File: src/rtl/argon_regfile_sequencer_if.sv
// ============================================================================
// Module      : argon_regfile_sequencer_if
// Description : Decode-side request and register-file bus signals of the
//               argon register-file sequencer, named from the sequencer's side.
// Revision    : 1.0  initial release
// ============================================================================
`default_nettype none

interface argon_regfile_sequencer_if #(
    parameter int DATA_W = 16,
    parameter int IDX_W  = 4
);
    logic              i_start;
    logic [IDX_W-1:0]  i_rd;
    logic [IDX_W-1:0]  i_rs1;
    logic [IDX_W-1:0]  i_rs2;
    logic [2:0]        i_op;
    logic [DATA_W-1:0] i_bus;
    logic [DATA_W-1:0] o_bus;
    logic              o_bus_drive;
    logic              o_selectLatch;
    logic              o_outputA;
    logic              o_outputB;
    logic              o_latchC;
    logic              o_busy;
    logic              o_done;
    logic [DATA_W-1:0] o_result;
    logic              o_zero;
    logic              o_carry;

    // Sequencer side
    modport slave (
        input  i_start, i_rd, i_rs1, i_rs2, i_op, i_bus,
        output o_bus, o_bus_drive, o_selectLatch, o_outputA, o_outputB,
               o_latchC, o_busy, o_done, o_result, o_zero, o_carry
    );

    // Decode / bus-environment side
    modport master (
        output i_start, i_rd, i_rs1, i_rs2, i_op, i_bus,
        input  o_bus, o_bus_drive, o_selectLatch, o_outputA, o_outputB,
               o_latchC, o_busy, o_done, o_result, o_zero, o_carry
    );
endinterface

`default_nettype wire

File: src/rtl/argon_regfile_sequencer.sv
// ============================================================================
// Module      : argon_regfile_sequencer
// Description : Seven-state micro-sequencer running rd <- rs1 OP rs2 over the
//               register file's select/readA/readB/writeC bus protocol.
// Revision    : 1.0  initial release
// ============================================================================
`default_nettype none

module argon_regfile_sequencer #(
    parameter int DATA_W = 16,
    parameter int IDX_W  = 4
) (
    input  wire logic                  i_Clk,
    input  wire logic                  i_Reset,
    argon_regfile_sequencer_if.slave   io_seq
);

    localparam int       c_SHW     = $clog2(DATA_W);
    localparam int       c_IDX_PAD = DATA_W - 3 * IDX_W;
    localparam logic [2:0] c_OP_ADD  = 3'd0;
    localparam logic [2:0] c_OP_SUB  = 3'd1;
    localparam logic [2:0] c_OP_AND  = 3'd2;
    localparam logic [2:0] c_OP_OR   = 3'd3;
    localparam logic [2:0] c_OP_XOR  = 3'd4;
    localparam logic [2:0] c_OP_SHL  = 3'd5;
    localparam logic [2:0] c_OP_SHR  = 3'd6;
    localparam logic [2:0] c_OP_PASS = 3'd7;

    typedef enum logic [2:0] {
        S_IDLE = 3'd0,
        S_SEL  = 3'd1,
        S_RDA  = 3'd2,
        S_RDB  = 3'd3,
        S_CAPB = 3'd4,
        S_EXEC = 3'd5,
        S_WB   = 3'd6
    } state_t;

    state_t            r_state;
    state_t            w_next_state;

    logic [IDX_W-1:0]  r_rd;
    logic [IDX_W-1:0]  r_rs1;
    logic [IDX_W-1:0]  r_rs2;
    logic [2:0]        r_op;
    logic [DATA_W-1:0] r_opA;
    logic [DATA_W-1:0] r_opB;
    logic [DATA_W-1:0] r_result;
    logic              r_zero;
    logic              r_carry;
    logic              r_done;

    logic              w_sel;
    logic              w_outA;
    logic              w_outB;
    logic              w_latchC;
    logic              w_drive;
    logic [DATA_W-1:0] w_bus;
    logic [DATA_W-1:0] w_idx_word;

    logic [DATA_W:0]   w_sum;
    logic [DATA_W-1:0] w_alu_res;
    logic              w_alu_carry;

    assign w_idx_word = {{c_IDX_PAD{1'b0}}, r_rd, r_rs2, r_rs1};

    // ------------------------------------------------------------------
    // State register
    // ------------------------------------------------------------------
    always_ff @(posedge i_Clk or posedge i_Reset) begin
        if (i_Reset) begin
            r_state <= S_IDLE;
        end else begin
            r_state <= w_next_state;
        end
    end

    // ------------------------------------------------------------------
    // Next state and Moore-decoded bus strobes
    // ------------------------------------------------------------------
    always_comb begin
        w_next_state = r_state;
        w_sel        = 1'b0;
        w_outA       = 1'b0;
        w_outB       = 1'b0;
        w_latchC     = 1'b0;
        w_drive      = 1'b0;
        w_bus        = '0;
        case (r_state)
            S_IDLE: begin
                if (io_seq.i_start) begin
                    w_next_state = S_SEL;
                end
            end
            S_SEL: begin
                w_sel        = 1'b1;
                w_drive      = 1'b1;
                w_bus        = w_idx_word;
                w_next_state = S_RDA;
            end
            S_RDA: begin
                w_outA       = 1'b1;
                w_next_state = S_RDB;
            end
            S_RDB: begin
                w_outB       = 1'b1;
                w_next_state = S_CAPB;
            end
            S_CAPB: begin
                w_next_state = S_EXEC;
            end
            S_EXEC: begin
                w_next_state = S_WB;
            end
            S_WB: begin
                w_latchC     = 1'b1;
                w_drive      = 1'b1;
                w_bus        = r_result;
                w_next_state = S_IDLE;
            end
            default: begin
                w_next_state = S_IDLE;
            end
        endcase
    end

    // ------------------------------------------------------------------
    // ALU
    // ------------------------------------------------------------------
    assign w_sum = {1'b0, r_opA} + {1'b0, r_opB};

    always_comb begin
        w_alu_res   = '0;
        w_alu_carry = 1'b0;
        case (r_op)
            c_OP_ADD: begin
                w_alu_res   = w_sum[DATA_W-1:0];
                w_alu_carry = w_sum[DATA_W];
            end
            c_OP_SUB: begin
                w_alu_res   = r_opA - r_opB;
                w_alu_carry = (r_opA < r_opB);
            end
            c_OP_AND:  w_alu_res = r_opA & r_opB;
            c_OP_OR:   w_alu_res = r_opA | r_opB;
            c_OP_XOR:  w_alu_res = r_opA ^ r_opB;
            c_OP_SHL:  w_alu_res = r_opA << r_opB[c_SHW-1:0];
            c_OP_SHR:  w_alu_res = r_opA >> r_opB[c_SHW-1:0];
            c_OP_PASS: w_alu_res = r_opA;
            default:   w_alu_res = '0;
        endcase
    end

    // ------------------------------------------------------------------
    // Datapath registers
    // ------------------------------------------------------------------
    always_ff @(posedge i_Clk or posedge i_Reset) begin
        if (i_Reset) begin
            r_rd     <= '0;
            r_rs1    <= '0;
            r_rs2    <= '0;
            r_op     <= '0;
            r_opA    <= '0;
            r_opB    <= '0;
            r_result <= '0;
            r_zero   <= 1'b0;
            r_carry  <= 1'b0;
            r_done   <= 1'b0;
        end else begin
            r_done <= (r_state == S_WB);
            if ((r_state == S_IDLE) && io_seq.i_start) begin
                r_rd  <= io_seq.i_rd;
                r_rs1 <= io_seq.i_rs1;
                r_rs2 <= io_seq.i_rs2;
                r_op  <= io_seq.i_op;
            end
            // Register-file read data lags its strobe by one cycle
            if (r_state == S_RDB) begin
                r_opA <= io_seq.i_bus;
            end
            if (r_state == S_CAPB) begin
                r_opB <= io_seq.i_bus;
            end
            if (r_state == S_EXEC) begin
                r_result <= w_alu_res;
                r_zero   <= (w_alu_res == '0);
                r_carry  <= w_alu_carry;
            end
        end
    end

    assign io_seq.o_bus         = w_bus;
    assign io_seq.o_bus_drive   = w_drive;
    assign io_seq.o_selectLatch = w_sel;
    assign io_seq.o_outputA     = w_outA;
    assign io_seq.o_outputB     = w_outB;
    assign io_seq.o_latchC      = w_latchC;
    assign io_seq.o_busy        = (r_state != S_IDLE);
    assign io_seq.o_done        = r_done;
    assign io_seq.o_result      = r_result;
    assign io_seq.o_zero        = r_zero;
    assign io_seq.o_carry       = r_carry;

endmodule

`default_nettype wire

File: src/flat_wrapper.sv
// flat-port wrapper written by rule: the top's interface ports become plain ports
module argon_regfile_sequencer_flat 
#(
    parameter int DATA_W = 16,
    parameter int IDX_W  = 4
)
  (i_Clk, i_Reset, io_seq_i_start, io_seq_i_rd, io_seq_i_rs1, io_seq_i_rs2, io_seq_i_op, io_seq_i_bus, io_seq_o_bus, io_seq_o_bus_drive, io_seq_o_selectLatch, io_seq_o_outputA, io_seq_o_outputB, io_seq_o_latchC, io_seq_o_busy, io_seq_o_done, io_seq_o_result, io_seq_o_zero, io_seq_o_carry);
  argon_regfile_sequencer_if #(.DATA_W(DATA_W), .IDX_W(IDX_W)) io_seq_i ();
  input  wire logic i_Clk;
  input  wire logic i_Reset;
  input wire logic [$bits(io_seq_i.i_start)-1:0] io_seq_i_start;
  input wire logic [$bits(io_seq_i.i_rd)-1:0] io_seq_i_rd;
  input wire logic [$bits(io_seq_i.i_rs1)-1:0] io_seq_i_rs1;
  input wire logic [$bits(io_seq_i.i_rs2)-1:0] io_seq_i_rs2;
  input wire logic [$bits(io_seq_i.i_op)-1:0] io_seq_i_op;
  input wire logic [$bits(io_seq_i.i_bus)-1:0] io_seq_i_bus;
  output wire logic [$bits(io_seq_i.o_bus)-1:0] io_seq_o_bus;
  output wire logic [$bits(io_seq_i.o_bus_drive)-1:0] io_seq_o_bus_drive;
  output wire logic [$bits(io_seq_i.o_selectLatch)-1:0] io_seq_o_selectLatch;
  output wire logic [$bits(io_seq_i.o_outputA)-1:0] io_seq_o_outputA;
  output wire logic [$bits(io_seq_i.o_outputB)-1:0] io_seq_o_outputB;
  output wire logic [$bits(io_seq_i.o_latchC)-1:0] io_seq_o_latchC;
  output wire logic [$bits(io_seq_i.o_busy)-1:0] io_seq_o_busy;
  output wire logic [$bits(io_seq_i.o_done)-1:0] io_seq_o_done;
  output wire logic [$bits(io_seq_i.o_result)-1:0] io_seq_o_result;
  output wire logic [$bits(io_seq_i.o_zero)-1:0] io_seq_o_zero;
  output wire logic [$bits(io_seq_i.o_carry)-1:0] io_seq_o_carry;
  assign io_seq_i.i_start = io_seq_i_start;
  assign io_seq_i.i_rd = io_seq_i_rd;
  assign io_seq_i.i_rs1 = io_seq_i_rs1;
  assign io_seq_i.i_rs2 = io_seq_i_rs2;
  assign io_seq_i.i_op = io_seq_i_op;
  assign io_seq_i.i_bus = io_seq_i_bus;
  assign io_seq_o_bus = io_seq_i.o_bus;
  assign io_seq_o_bus_drive = io_seq_i.o_bus_drive;
  assign io_seq_o_selectLatch = io_seq_i.o_selectLatch;
  assign io_seq_o_outputA = io_seq_i.o_outputA;
  assign io_seq_o_outputB = io_seq_i.o_outputB;
  assign io_seq_o_latchC = io_seq_i.o_latchC;
  assign io_seq_o_busy = io_seq_i.o_busy;
  assign io_seq_o_done = io_seq_i.o_done;
  assign io_seq_o_result = io_seq_i.o_result;
  assign io_seq_o_zero = io_seq_i.o_zero;
  assign io_seq_o_carry = io_seq_i.o_carry;
  argon_regfile_sequencer #(.DATA_W(DATA_W), .IDX_W(IDX_W)) u_core (.i_Clk(i_Clk), .i_Reset(i_Reset), .io_seq(io_seq_i));
endmodule
File: config.mk
export PLATFORM = ihp-sg13g2
export DESIGN_NAME = argon_regfile_sequencer_flat
export DESIGN_NICKNAME = d
export VERILOG_FILES = /design/src/rtl/argon_regfile_sequencer_if.sv /design/src/rtl/argon_regfile_sequencer.sv /design/src/flat_wrapper.sv
export SDC_FILE = /design/constraint.sdc
export NUM_CORES = 1
export LEC_CHECK = 0
export ABC_AREA = 1
export BUFFER_PORTS_ARGS = -buffer_cell sg13g2_buf_2
export CAP_MARGIN = 20
export CORE_MARGIN = 24
export CORE_UTILIZATION = 45
export DETAILED_ROUTE_END_ITERATION = 16
export SLEW_MARGIN = 30
export SYNTH_ARGS = -nofsm -noshare
export SYNTH_HDL_FRONTEND = slang
export SYNTH_SLANG_ARGS = --single-unit
File: constraint.sdc
create_clock -name i_Clk -period 2.15 [get_ports i_Clk]
set_input_delay 0 -clock i_Clk [delete_from_list [all_inputs] [get_ports i_Clk]]
set_output_delay 0 -clock i_Clk [all_outputs]
set_load 0.01 [all_outputs]
; ---- Yosys cells after proc, flatten, opt, wreduce, memory -nomap -nowiden
; Cells that the tools add are included.
[op_classes]
n_addsub = 2
n_mul = 0
div_mod_pow = 0
order_cmp = 1
eq_ne = 14
shift = 2
muxes = 10
bitwise_logic = 3
n_reduce_logical = 6
[op_table]
columns = operator, count
row1 = 16-bit case mux with 8 select lines, 1
row2 = 16-bit case mux with 2 select lines, 1
row3 = 3-bit == test (second input constant), 7
row4 = 3-bit case mux with 6 select lines, 1
row5 = 16-bit by 16-bit adder with 17-bit output, 1
row6 = 16-bit AND, 1
row7 = 16-bit logical NOT, 1
row8 = 16-bit < comparator, 1
row9 = 16-bit OR, 1
row10 = 16-bit by 4-bit << shifter with 16-bit output, 1
row11 = 16-bit by 4-bit right shift with 16-bit output, 1
row12 = 16-bit subtractor, 1
row13 = 16-bit bitwise XOR, 1
row14 = 3-bit by 2-bit == test with 1-bit output (second input constant), 4
row15 = 3-bit by 1-bit == test with 1-bit output (second input constant), 2
row16 = 3-bit logical NOT, 2
row17 = 1-bit 2-to-1 mux, 5
row18 = 3-bit 2-to-1 mux, 1
row19 = 3-bit nonzero test, 1
row20 = 2-bit != test (second input constant), 1
row21 = 1-bit case mux with 2 select lines, 1
row22 = 2-bit OR reduction, 1
row23 = 1-bit logical AND, 1
[word_totals]
ff_bits = 69
latchBits = 0
ram_bits = 0
rom_bits = 0
out_inout_bits = 41
wordCells = 49
mem_count = 0

; ---- Longest topological paths before layout
; Gate-level depths: netlist of run 1.
[logic_depth]
word_depth = 3
depth_mapped = 26
depth_no_buf = 25

; ---- Worst setup path after synthesis of run 1
; OpenSTA, ideal clock, no wires.
[synth_timing]
kind = reg-to-reg
start = register u_core.r_opB[0]
end = register u_core.r_zero, in the netlist u_core.io_seq.o_zero
arrival_time_ns = 1.649
required_time_ns = 2.033
slack_ns = 0.385
stages_incl_launch_ff = 23
n_path_buf = 2
synth_period_minus_slack_ns = 1.765
cell_sequence = dfrbpq_1 -> buf_16 -> inv_4 -> buf_4 -> a21oi_1 -> mux2_1 -> nand2_1 -> o21ai_1 -> nand2b_1 -> nand3b_1 -> nor3_1 -> nand2_1 -> nor2_1 -> nand2_1 -> nor2_1 -> nand2_1 -> nor2_1 -> nand2_1 -> nor2_1 -> nand2_1 -> nor2b_1 -> nand3_1 -> nand2_1
[synth_via]
elab_chain_cells = 3
word_cells_on_any_way = 9
classes_between = add/sub (2) / shift (2) / mux (1) / bitwise (3) / reduce/logical (1)
[synth_rtl]
columns = item, line
row1 = from (decl), argon_regfile_sequencer.sv:47  ; logic [DATA_W-1:0] r_opB;
row2 = from (signal assigned), argon_regfile_sequencer.sv:182  ; r_opB <= io_seq.i_bus;
row3 = "16-bit subtractor, or another cell as far along", argon_regfile_sequencer.sv:141  ; w_alu_res = r_opA - r_opB;
row4 = 16-bit case mux with 8 select lines (*), argon_regfile_sequencer.sv:135  ; case (r_op)
row5 = 16-bit logical NOT (*), argon_regfile_sequencer.sv:186  ; r_zero <= (w_alu_res == '0);
row6 = to (signal assigned), argon_regfile_sequencer.sv:186
row7 = to (decl), argon_regfile_sequencer.sv:49  ; logic r_zero;
; Mark *: on every way between the ends. The rest lies on a longest branch, timed or not.
; A chain may end at the register's enable or synchronous reset.

; ---- Final worst setup path of run 1
; Ends and elaborated chain as after synthesis.

==> results.py, run 1 <==
metrics = {
    "setup_path": {
        "start_kind": "flop",
        "endpoint": "u_core.io_seq.o_zero",
        "worstSetupEndpointType": "flop",
        "r2r_cells": 23,
        "r2r_slack_ns": 0.03,
        "r2r-start": "u_core.r_opB[0]",
        "arrival_ns": 2.31,
        "r2r_end": "u_core.io_seq.o_zero",
        "cp.required_ns": 2.34,
        "critPathMaxFanout": 8,
        "worstSetupStartpoint": "u_core.r_opB[0]",
        "crit_type": "flop to flop",
    },
    "placed_design": {
        "gp_congestion": 0.559,
        "dp_worst_setup_slack_ns": -0.00209,
        "post_dp_cell_area_um2": 12100,
        "dp_hpwl_mm": 23.6,
        "io_buffers": 74,
    },
    "routing": {
        "wl_metal2_mm": 14.6,
        "via_per_inst": 5.95,
        "drt_iter0_markers": 353,
        "wl_metal4_mm": 1.45,
        "drtPass1Iterations": 5,
        "ant_nets": 0,
        "wl_mm": 29.0,
        "metal3_length_mm": 12.9,
        "drc_errors": 0,
        "post_drt_wl_per_cell_um": 24.4,
        "vias": 7084,
    },
    "clocking": {
        "clock_path_buffers": 2,
        "clock_sink_count": 69,
        "clock-root-buffer": "buf_8",
        "cts_made_buffers": 17,
        "cts.clk_slew.worst_paths_ns": 0.03,
        "htree_levels": 4,
        "clk_latency_ns": 0.32,
        "cts_tree": "built",
    },
    "min_path": {
        "hold_path.class": "input port to flop",
    },
    "floorplanning": {
        "io-pin-count": 75,
        "dieArea_um2": 42000,
        "die_y_um": 205,
        "core_region_area_um2": 23700,
        "dieWidth_um": 205,
        "start_util_pct": 46.9,
        "rows": 40,
        "taps": 0,
    },
    "grt": {
        "grt_max_degree": 17,
        "grt_pass1_wl_mm": 44.6,
        "grt_util_all_layers_pct": 9.23,
        "grt_overflow": 0,
        "grt_pass1_vias": 6897,
        "antenna_found_initial": 0,
    },
    "power": {
        "clockPowerShare_pct": 15.5,
        "p_leak_uw": 0.702,
        "ir_worst_vdd_v": 0.0181,
        "power_density_nw_per_um2": 759,
        "finalPower_uw": 10400,
        "seqPwrFrac_pct": 28.6,
        "internal-power_uw": 5960,
        "combPwrFrac_pct": 55.9,
        "p_sw_uw": 4420,
        "swShare_pct": 42.6,
    },
    "timing": {
        "period_share_pct": 98.6,
        "hold_slack_ns": 0.227,
        "slew_headroom_pct": 78.5,
        "worst_pin_slew_ns": 0.540,
        "hold_viol_final": 0,
        "rsz0062_at_grt": "yes",
        "drv_fanout": 1,
        "setup_ws_ns": 0.0295,
        "fin_skew_ns": 0.0304,
        "slew_violations": 0,
        "max_freq_ghz": 0.472,
        "setup_viol": 0,
        "fin_crit_ns": 2.12,
    },
    "final_layout": {
        "drive_above_1_share_pct": 13.9,
        "finalInstanceArea_um2": 13700,
        "nets": 1216,
        "utilization_pct": 57.7,
        "n_antenna_cell": 0,
        "area_growth_syn_to_layout_pct": 23.2,
    },
    "yosys": {
        "synth_nets": 1004,
        "synth_cell_types": 33,
        "ys_seq_area_share_pct": 30.5,
        "syn_area_um2": 11100,
        "synth-seq-cells": 69,
        "ys.warnings.count": 1,
        "synthCells": 970,
        "synth.avg_cell_area_um2": 11.4,
    },
    "status": {
        "violations": "fanout limit",
        "status": "complete, but fails checks",
    },
    "flow_run": {
        "cap_violations": 0,
    },
}
-- area by class of cell --
cell class	count	area (µm²)
flip-flops and latches	69	3390
clock buffers	17	749
fillers	1388	10000
multi-input cells	709	6340
inverters	134	760
repair buffers	251	2360
clock inverters	11	59.9
-- Yosys cell counts, drive strengths merged --
cell type / instances / area [µm²]
nor4: 4 / 43.5
a21oi: 95 / 878
nand2: 226 / 1710
a221oi: 9 / 131
nand3: 65 / 590
nand3b: 7 / 88.9
nand4: 3 / 32.7
and3: 1 / 12.7
xnor2: 8 / 116
dfrbpq: 69 / 3380
inv: 134 / 760
mux2: 15 / 272
o21ai: 104 / 943
a21o: 5 / 63.5
a22oi: 16 / 174
nor3: 11 / 107
nor2b: 16 / 145
xor2: 1 / 14.5
and2: 3 / 27.2
nor2: 101 / 748
buf: 58 / 664
nand2b: 19 / 189
-- sequential cells by signal (all words and copies together), names as in the netlist --
signal	flops
u_core.io_seq.o_done	1
u_core.r_rd	4
u_core.r_opA	16
u_core.r_op	3
u_core.io_seq.o_result	16
u_core.r_rs2	4
u_core.io_seq.o_carry	1
u_core.r_opB	16
u_core.io_seq.o_zero	1
u_core.r_rs1	4
u_core.r_state	3
-- worst max-delay path, stage by stage (launching register included) --
cell and delay (ns):
dfrbpq_1 0.22, buf_8 0.11, inv_4 0.05, buf_8 0.09, a21oi_1 0.14, mux2_1 0.18
nand2_1 0.06, nand3_1 0.04, nand2_1 0.06, nor3_1 0.10, nand3_1 0.13, nor2_2 0.10
nand2_1 0.06, nor2_1 0.06, nand2_1 0.05, nor2_1 0.10, nand2_1 0.09, nor2_2 0.06
nand2_1 0.06, nor2_1 0.06, nand2_1 0.06, nor2b_1 0.06, nand3_1 0.07, nand2_1 0.04
-- placed cells by master, fill, tap and decap left out, types with 8 or more instances in the layout --
cell type,count
nor2b_1,16
buf_1,128
buf_16,16
dlygate4sd3_1,33
xnor2_1,8
nor2_2,8
o21ai_1,104
dfrbpq_1,66
inv_2,8
a21oi_1,91
nand2_1,200
nand3_1,65
mux2_1,15
a221oi_1,9
nor3_1,8
nand2_2,26
nand2b_1,16
a22oi_1,16
inv_1,134
buf_2,84
nor2_1,93
-- cell families (layout without fill, tap and decap cells) --
| group | Yosys count | in the layout | synth area share (%) |
|---|---|---|---|
| buffers and inverters | 192 | 413 | 12.8 |
| AOI/OAI and AO/OA | 229 | 229 | 19.8 |
| xor gates and xnor gates | 9 | 9 | 1.18 |
| DFF | 69 | 69 | 30.5 |
| muxes | 15 | 15 | 2.46 |
| and+or+nand+nor | 456 | 456 | 33.3 |
-- stage by stage --
stage                      TNS, ns  instances
final                            0       1191
after global routing        -0.147       1191
after CTS                        0       1179
after detailed placement  -0.00209       1118
after global placement           0       1118
after floorplan                  0        970
-- power groups by stage --
| stage | logic (µW) | registers (µW) | clock network, µW |
|---|---|---|---|
| 6_report | 5800 | 2970 | 1600 |
| 5_1_grt | 6410 | 3040 | 1710 |
| 4_1_cts | 5560 | 2970 | 1640 |
| 3_5_place_dp | 5480 | 2980 | 0 |
| 3_3_place_gp | 5480 | 2980 | 0 |
| 2_1_floorplan | 3930 | 2810 | 0 |
-- repair_timing --
item                                   in CTS  in global routing
hold buffers                               33                  0
setup buffers                               0                 13
setup endpoints to repair                   1                  5
endpoints found under the hold margin      52                  0
pin swaps                                   0                 14
gates resized for setup                     1                 21
-- worst min path at each step --
stage | startpoint | endpoint | slack, ns | cells past startpoint
after floorplan | io_seq_i_start | u_core.r_state[0] | 0.10 | 2
after global placement | io_seq_i_start | u_core.r_state[0] | 0.18 | 3
after detailed placement | io_seq_i_rs2[0] | u_core.r_rs2[0] | 0.18 | 3
after CTS | io_seq_i_rs2[0] | u_core.r_rs2[0] | 0.21 | 4
after global routing | io_seq_i_rs2[0] | u_core.r_rs2[0] | 0.16 | 4
final | io_seq_i_rs2[0] | u_core.r_rs2[0] | 0.23 | 4
-- per-layer routing --
layer | vias up | part of all wire [%] | GRT usage (%)
Metal1 | 3623 | - | -
Metal2 | 3191 | 50 | 22.7
Metal3 | 260 | 45 | 15.0
Metal4 | 10 | 5.0 | 0
Metal5 | - | 0.22 | 0
Note: power is estimated with default switching activity, not from simulation.
==> run 2, diff against run 1 <==
--- a/config.mk
+++ b/config.mk
@@ -11,6 +11,7 @@
 export CORE_MARGIN = 24
 export CORE_UTILIZATION = 45
 export DETAILED_ROUTE_END_ITERATION = 16
+export SETUP_SLACK_MARGIN = 0.05
 export SLEW_MARGIN = 30
 export SYNTH_ARGS = -nofsm -noshare
 export SYNTH_HDL_FRONTEND = slang
==> results.py, run 2 (same netlist as run 1, synthesis figures left out) <==
metrics = {
    "status": {
        "status": "complete, but fails checks",
        "violations": "fanout limit",
    },
    "power": {
        "finalPower_uw": 10600,
        "power_density_nw_per_um2": 764,
        "ir_worst_vdd_v": 0.0208,
        "p_leak_uw": 0.693,
    },
    "grt": {
        "grt_overflow": 0,
        "grt_max_degree": 17,
        "grt_pass1_vias": 6958,
        "grt_util_all_layers_pct": 9.30,
        "metal4_usage_pct": 0.210,
        "grt_pass1_wl_mm": 44.9,
        "grtUsagemetal2_pct": 22.8,
        "grt.busiest_layer": "Metal2",
        "antenna_found_initial": 0,
        "globalRoutemetal3Util_pct": 15.0,
    },
    "timing": {
        "worst_pin_slew_ns": 0.462,
        "hold_viol_final": 0,
        "rsz0062_at_grt": "yes",
        "period_share_pct": 95.7,
        "drv_fanout": 1,
        "setup_viol": 0,
        "fin_skew_ns": 0.0302,
        "slew_headroom_pct": 81.6,
        "slew_violations": 0,
        "max_freq_ghz": 0.486,
        "hold_slack_ns": 0.228,
        "fin_crit_ns": 2.06,
    },
    "final_layout": {
        "drive_above_1_share_pct": 14.8,
        "nets": 1231,
        "final_common_cell": "nand2_1",
        "n_antenna_cell": 0,
        "layout_common_cells": "nand2_1 (193), buf_1 (143), inv_1 (134), o21ai_1 (104), nor2_1 (91)",
        "area_growth_syn_to_layout_pct": 24.7,
        "utilization_pct": 58.4,
    },
    "flow_run": {
        "cap_violations": 0,
    },
    "clocking": {
        "clock-root-buffer": "buf_8",
        "cts.clk_slew.worst_paths_ns": 0.03,
        "cts_tree": "built",
        "htree_levels": 4,
        "cts_made_buffers": 17,
        "clk_latency_ns": 0.32,
        "clock_sink_count": 69,
        "clock_path_buffers": 2,
    },
    "routing": {
        "drtPass1Iterations": 5,
        "via_per_inst": 5.89,
        "wl_mm": 29.3,
        "drc_errors": 0,
        "ant_nets": 0,
        "vias": 7102,
        "post_drt_wl_per_cell_um": 24.3,
        "drt_iter0_markers": 422,
    },
    "setup_path": {
        "cp.required_ns": 2.35,
        "arrival_ns": 2.25,
        "critical_path.cell_chain": "buf_8, buf_1, o21ai_1, o21ai_1, mux2_1, nor2_1, nor3_1, nand3_1, buf_1, buf_1, buf_1, buf_1, buf_1, buf_1, buf_1, buf_1, buf_1, buf_1, buf_1, nand2_1, o21ai_1",
        "path_delay_family": "buffers and inverters",
        "crit_slowest_cell": "dfrbpq_2",
        "crit_type": "flop to flop",
        "crit_cells": 21,
        "r2r_cells": 21,
        "cpPeakStageDelay_ns": 0.20,
        "worstSetupEndpointType": "flop",
        "start_kind": "flop",
        "path_buf_inv": 13,
        "critPathMaxFanout": 8,
        "crit_top_cell": "buf_1",
    },
    "min_path": {
        "min_path_cells": 4,
        "hold_path.class": "input port to flop",
    },
    "placed_design": {
        "io_buffers": 74,
        "gp_congestion": 0.559,
        "dp_hpwl_mm": 23.6,
    },
    "floorplanning": {
        "dieWidth_um": 205,
        "dieArea_um2": 42000,
        "taps": 0,
        "start_util_pct": 46.9,
        "core_region_area_um2": 23700,
        "die_y_um": 205,
        "rows": 40,
        "io-pin-count": 75,
    },
}
[run 2: metal layers]
metal / wire length (µm) / vias up
Metal2: 14600 / 3181
Metal5: 11 / -
Metal1: - / 3653
Metal4: 1730 / 2
Metal3: 12900 / 266
[run 2: path summary, 6_finish.rpt]
path / start / end / slack, ns
max: u_core.r_opB[0] / u_core.io_seq.o_result[3] / 0.09
min: io_seq_i_rs2[0] / u_core.r_rs2[0] / 0.23
max reg2reg: u_core.r_opB[0] / u_core.io_seq.o_result[3] / 0.09
min reg2reg: u_core.r_rs2[0] / u_core.r_rs2[0] / 0.29
max in group asynchronous: i_Reset / u_core.r_opA[1] / 1.19
min in group asynchronous: i_Reset / u_core.r_state[1] / 0.39
[run 2: power by group]
part / switching [µW] / internal (µW) / total (µW)
Combinational: 3650 / 2330 / 5970
Clock: 469 / 1130 / 1600
Sequential: 383 / 2600 / 2980
[run 2: metrics by stage]
step	setup TNS, ns	setup slack (ns)	area [µm²]	cells
floorplan	0	0.385	11100	970
global placement	0	0.00761	12100	1118
detailed placement	-0.00209	-0.00209	12100	1118
CTS	0	0.0563	13600	1192
global route	-0.142	-0.0957	13800	1206
finish	0	0.0922	13800	1206
[run 2: what timing repair did]
action                     in CTS  in global routing
gates resized for setup         5                 31
hold buffers                   33                  0
pin swaps                       3                 17
hold endpoints to repair       52                  0
setup endpoints to repair       1                  8
setup buffers                  13                 15
[run 2: tightest hold or removal path, delay by kind of cell]
| family | cells | cell delay (ns) |
|---|---|---|
| AO/OA/AOI/OAI | 1 | 0.03 |
| buffers and inverters | 2 | 0.41 |
| AND/OR/NAND/NOR | 1 | 0.03 |
[run 2: final cells by class]
type	count	area [µm²]
inverter	134	760
clock inverter	11	59.9
sequential	69	3390
timing repair buffer	266	2470
clock buffer	17	749
multi-input combinational	709	6400
fill	1379	9830
==> run 3, diff against run 2 <==
--- a/config.mk
+++ b/config.mk
@@ -5,12 +5,12 @@
 export SDC_FILE = /design/constraint.sdc
 export NUM_CORES = 1
 export LEC_CHECK = 0
-export ABC_AREA = 1
 export BUFFER_PORTS_ARGS = -buffer_cell sg13g2_buf_2
 export CAP_MARGIN = 20
 export CORE_MARGIN = 24
 export CORE_UTILIZATION = 45
 export DETAILED_ROUTE_END_ITERATION = 16
+export PLACE_DENSITY_LB_ADDON = 0.08
 export SETUP_SLACK_MARGIN = 0.05
 export SLEW_MARGIN = 30
 export SYNTH_ARGS = -nofsm -noshare
==> results.py, run 3 <==
metrics = {
    "clocking": {
        "htree_levels": 4,
        "clock-root-buffer": "buf_8",
        "cts_made_buffers": 17,
        "clk_latency_ns": 0.31,
        "cts.clk_slew.worst_paths_ns": 0.03,
        "cts_tree": "built",
        "clock_path_buffers": 2,
        "clock_sink_count": 69,
    },
    "timing": {
        "slew_headroom_pct": 79.2,
        "worst_pin_slew_ns": 0.521,
        "drv_fanout": 1,
        "hold_viol_final": 0,
        "setup_ws_ns": 0.0529,
        "fin_skew_ns": 0.0203,
        "rsz0062_at_grt": "yes",
        "period_share_pct": 97.5,
        "setup_viol": 0,
        "slew_violations": 0,
        "max_freq_ghz": 0.477,
        "fin_crit_ns": 2.10,
    },
    "grt": {
        "grt_pass1_vias": 7324,
        "grt_overflow": 0,
        "grt_max_degree": 17,
        "grt_util_all_layers_pct": 9.75,
        "grt_pass1_wl_mm": 50.5,
        "antenna_found_initial": 0,
    },
    "placed_design": {
        "dp_worst_setup_slack_ns": -0.162,
        "io_buffers": 74,
        "gp_congestion": 0.593,
        "post_dp_cell_area_um2": 13300,
        "dp_hpwl_mm": 26.3,
        "dp_cells": 1049,
    },
    "yosys": {
        "ys_top_cells_by_count": "nand2_1 (88), o21ai_1 (83), mux2_1 (75), nor2_1 (75), dfrbpq_1 (69)",
        "synth_top_area_cell": "dfrbpq_1",
        "ys.flop_type": "dfrbpq_1",
        "yosys.cell_count.top_type": "nand2_1",
        "synth.avg_cell_area_um2": 13.7,
        "ys_seq_area_share_pct": 28.3,
        "syn_area_um2": 11900,
        "synthCells": 872,
        "synthTopCellsByArea": "dfrbpq_1 (28%), mux2_1 (11%), o21ai_1 (6.3%), nand2_1 (5.3%), mux4_1 (4.8%)",
        "synth_cell_types": 36,
        "synth_nets": 906,
        "synth_top_area_share_pct": 28.3,
        "ys.warnings.count": 1,
        "synth-seq-cells": 69,
    },
    "final_layout": {
        "area_growth_syn_to_layout_pct": 24.1,
        "finalInstanceArea_um2": 14800,
        "layoutNonFillerInstCount": 1125,
        "drive_above_1_share_pct": 13.6,
        "nets": 1150,
        "n_antenna_cell": 0,
        "utilization_pct": 57.4,
        "final_common_cell": "buf_1",
        "layout_common_cells": "buf_1 (181), buf_2 (102), nand2_1 (87), o21ai_1 (83), mux2_1 (75)",
    },
    "floorplanning": {
        "taps": 0,
        "dieArea_um2": 44500,
        "core_region_area_um2": 25800,
        "dieWidth_um": 211,
        "die_y_um": 211,
        "rows": 42,
        "start_util_pct": 46.2,
        "io-pin-count": 75,
    },
    "routing": {
        "post_drt_wl_per_cell_um": 29.1,
        "vias": 7428,
        "ant_nets": 0,
        "drt_iter0_markers": 458,
        "wl_mm": 32.8,
        "via_per_inst": 6.60,
        "drc_errors": 0,
        "drtPass1Iterations": 6,
    },
    "status": {
        "violations": "fanout limit",
        "status": "complete, but fails checks",
    },
    "setup_path": {
        "arrival_ns": 2.28,
        "r2r_slack_ns": 0.05,
        "cp.required_ns": 2.33,
        "critPathMaxFanout": 8,
        "crit_top_cell": "buf_2",
        "r2r_cells": 15,
        "worstSetupEndpointType": "flop",
        "cpPeakStageDelay_ns": 0.18,
        "worstSetupStartpoint": "u_core.r_opA[3]",
        "crit_type": "flop to flop",
        "r2r-start": "u_core.r_opA[3]",
        "crit_slowest_cell": "dfrbpq_2",
        "critical_path.cell_chain": "buf_2, nand2b_1, a221oi_1, a221oi_1, buf_2, buf_2, o21ai_1, a21oi_2, nor2_2, mux2_1, a221oi_1, buf_2, nand2_1, nor4_2, a21o_1",
        "r2r_end": "u_core.io_seq.o_zero",
        "start_kind": "flop",
    },
    "min_path": {
        "hold_path.class": "input port to asynchronous set/reset pin",
    },
    "flow_run": {
        "cap_violations": 0,
    },
}
-- run 3: cell type report --
type,count,area [µm²]
inverter,39,214
clock inverter,11,59.9
multi-input combinational,667,7520
clock buffer,17,749
fill,1458,11000
timing repair buffer,322,2900
sequential,69,3390
-- run 3: worst max-delay path by stage --
stage                                       to  slack [ns]
after floorplan           u_core.io_seq.o_zero        0.21
after global placement    u_core.io_seq.o_zero       -0.09
after detailed placement  u_core.io_seq.o_zero       -0.16
after CTS                 u_core.io_seq.o_zero        0.06
after global routing      u_core.io_seq.o_zero       -0.05
final                     u_core.io_seq.o_zero        0.05
-- run 3: stage by stage --
| stage | TNS [ns] | hold slack, ns |
|---|---|---|
| after floorplan | 0 | 0.0956 |
| after global placement | -0.0888 | 0.169 |
| after detailed placement | -0.162 | 0.172 |
| after CTS | 0 | 0.0639 |
| after global routing | -0.0517 | 0.0616 |
| final | 0 | 0.0648 |
-- run 3: critical path: cells and delay by family (launching register included) --
family,cells,cell delay [ns]
AO/OA/AOI/OAI,6,0.80
AND/OR/NAND/NOR,4,0.39
flip-flops,1,0.18
multiplexers,1,0.18
buffers and inverters,4,0.43
-- run 3: layer usage --
metal   wire length [µm]  global-route usage, %  vias to the layer above
Metal1                 -                      -                     3645
Metal2             15900                   23.5                     3513
Metal3             15400                   16.0                      268
Metal4              1550                  0.401                        2
Metal5                11                      0                        -
-- run 3: what timing repair did --
item | CTS | global route
setup buffers | 14 | 7
pin swaps | 10 | 18
setup endpoints to repair | 2 | 7
endpoints found under the hold margin | 48 | 0
gates resized for setup | 9 | 23
hold buffers | 32 | 0
-- run 3: kinds of logic after synthesis --
kind of cell           Yosys count  share of synthesized area [%]
AO/OA/AOI/OAI                  215                           18.8
multiplexers                    90                           16.2
buffers and inverters          136                           9.24
XOR/XNOR                        28                           3.40
AND/OR/NAND/NOR                334                           24.1
flip-flops                      69                           28.3
Power of run 3 is not shown: default switching activity piles up to over one toggle a cycle in this logic, so the estimate is an artifact.
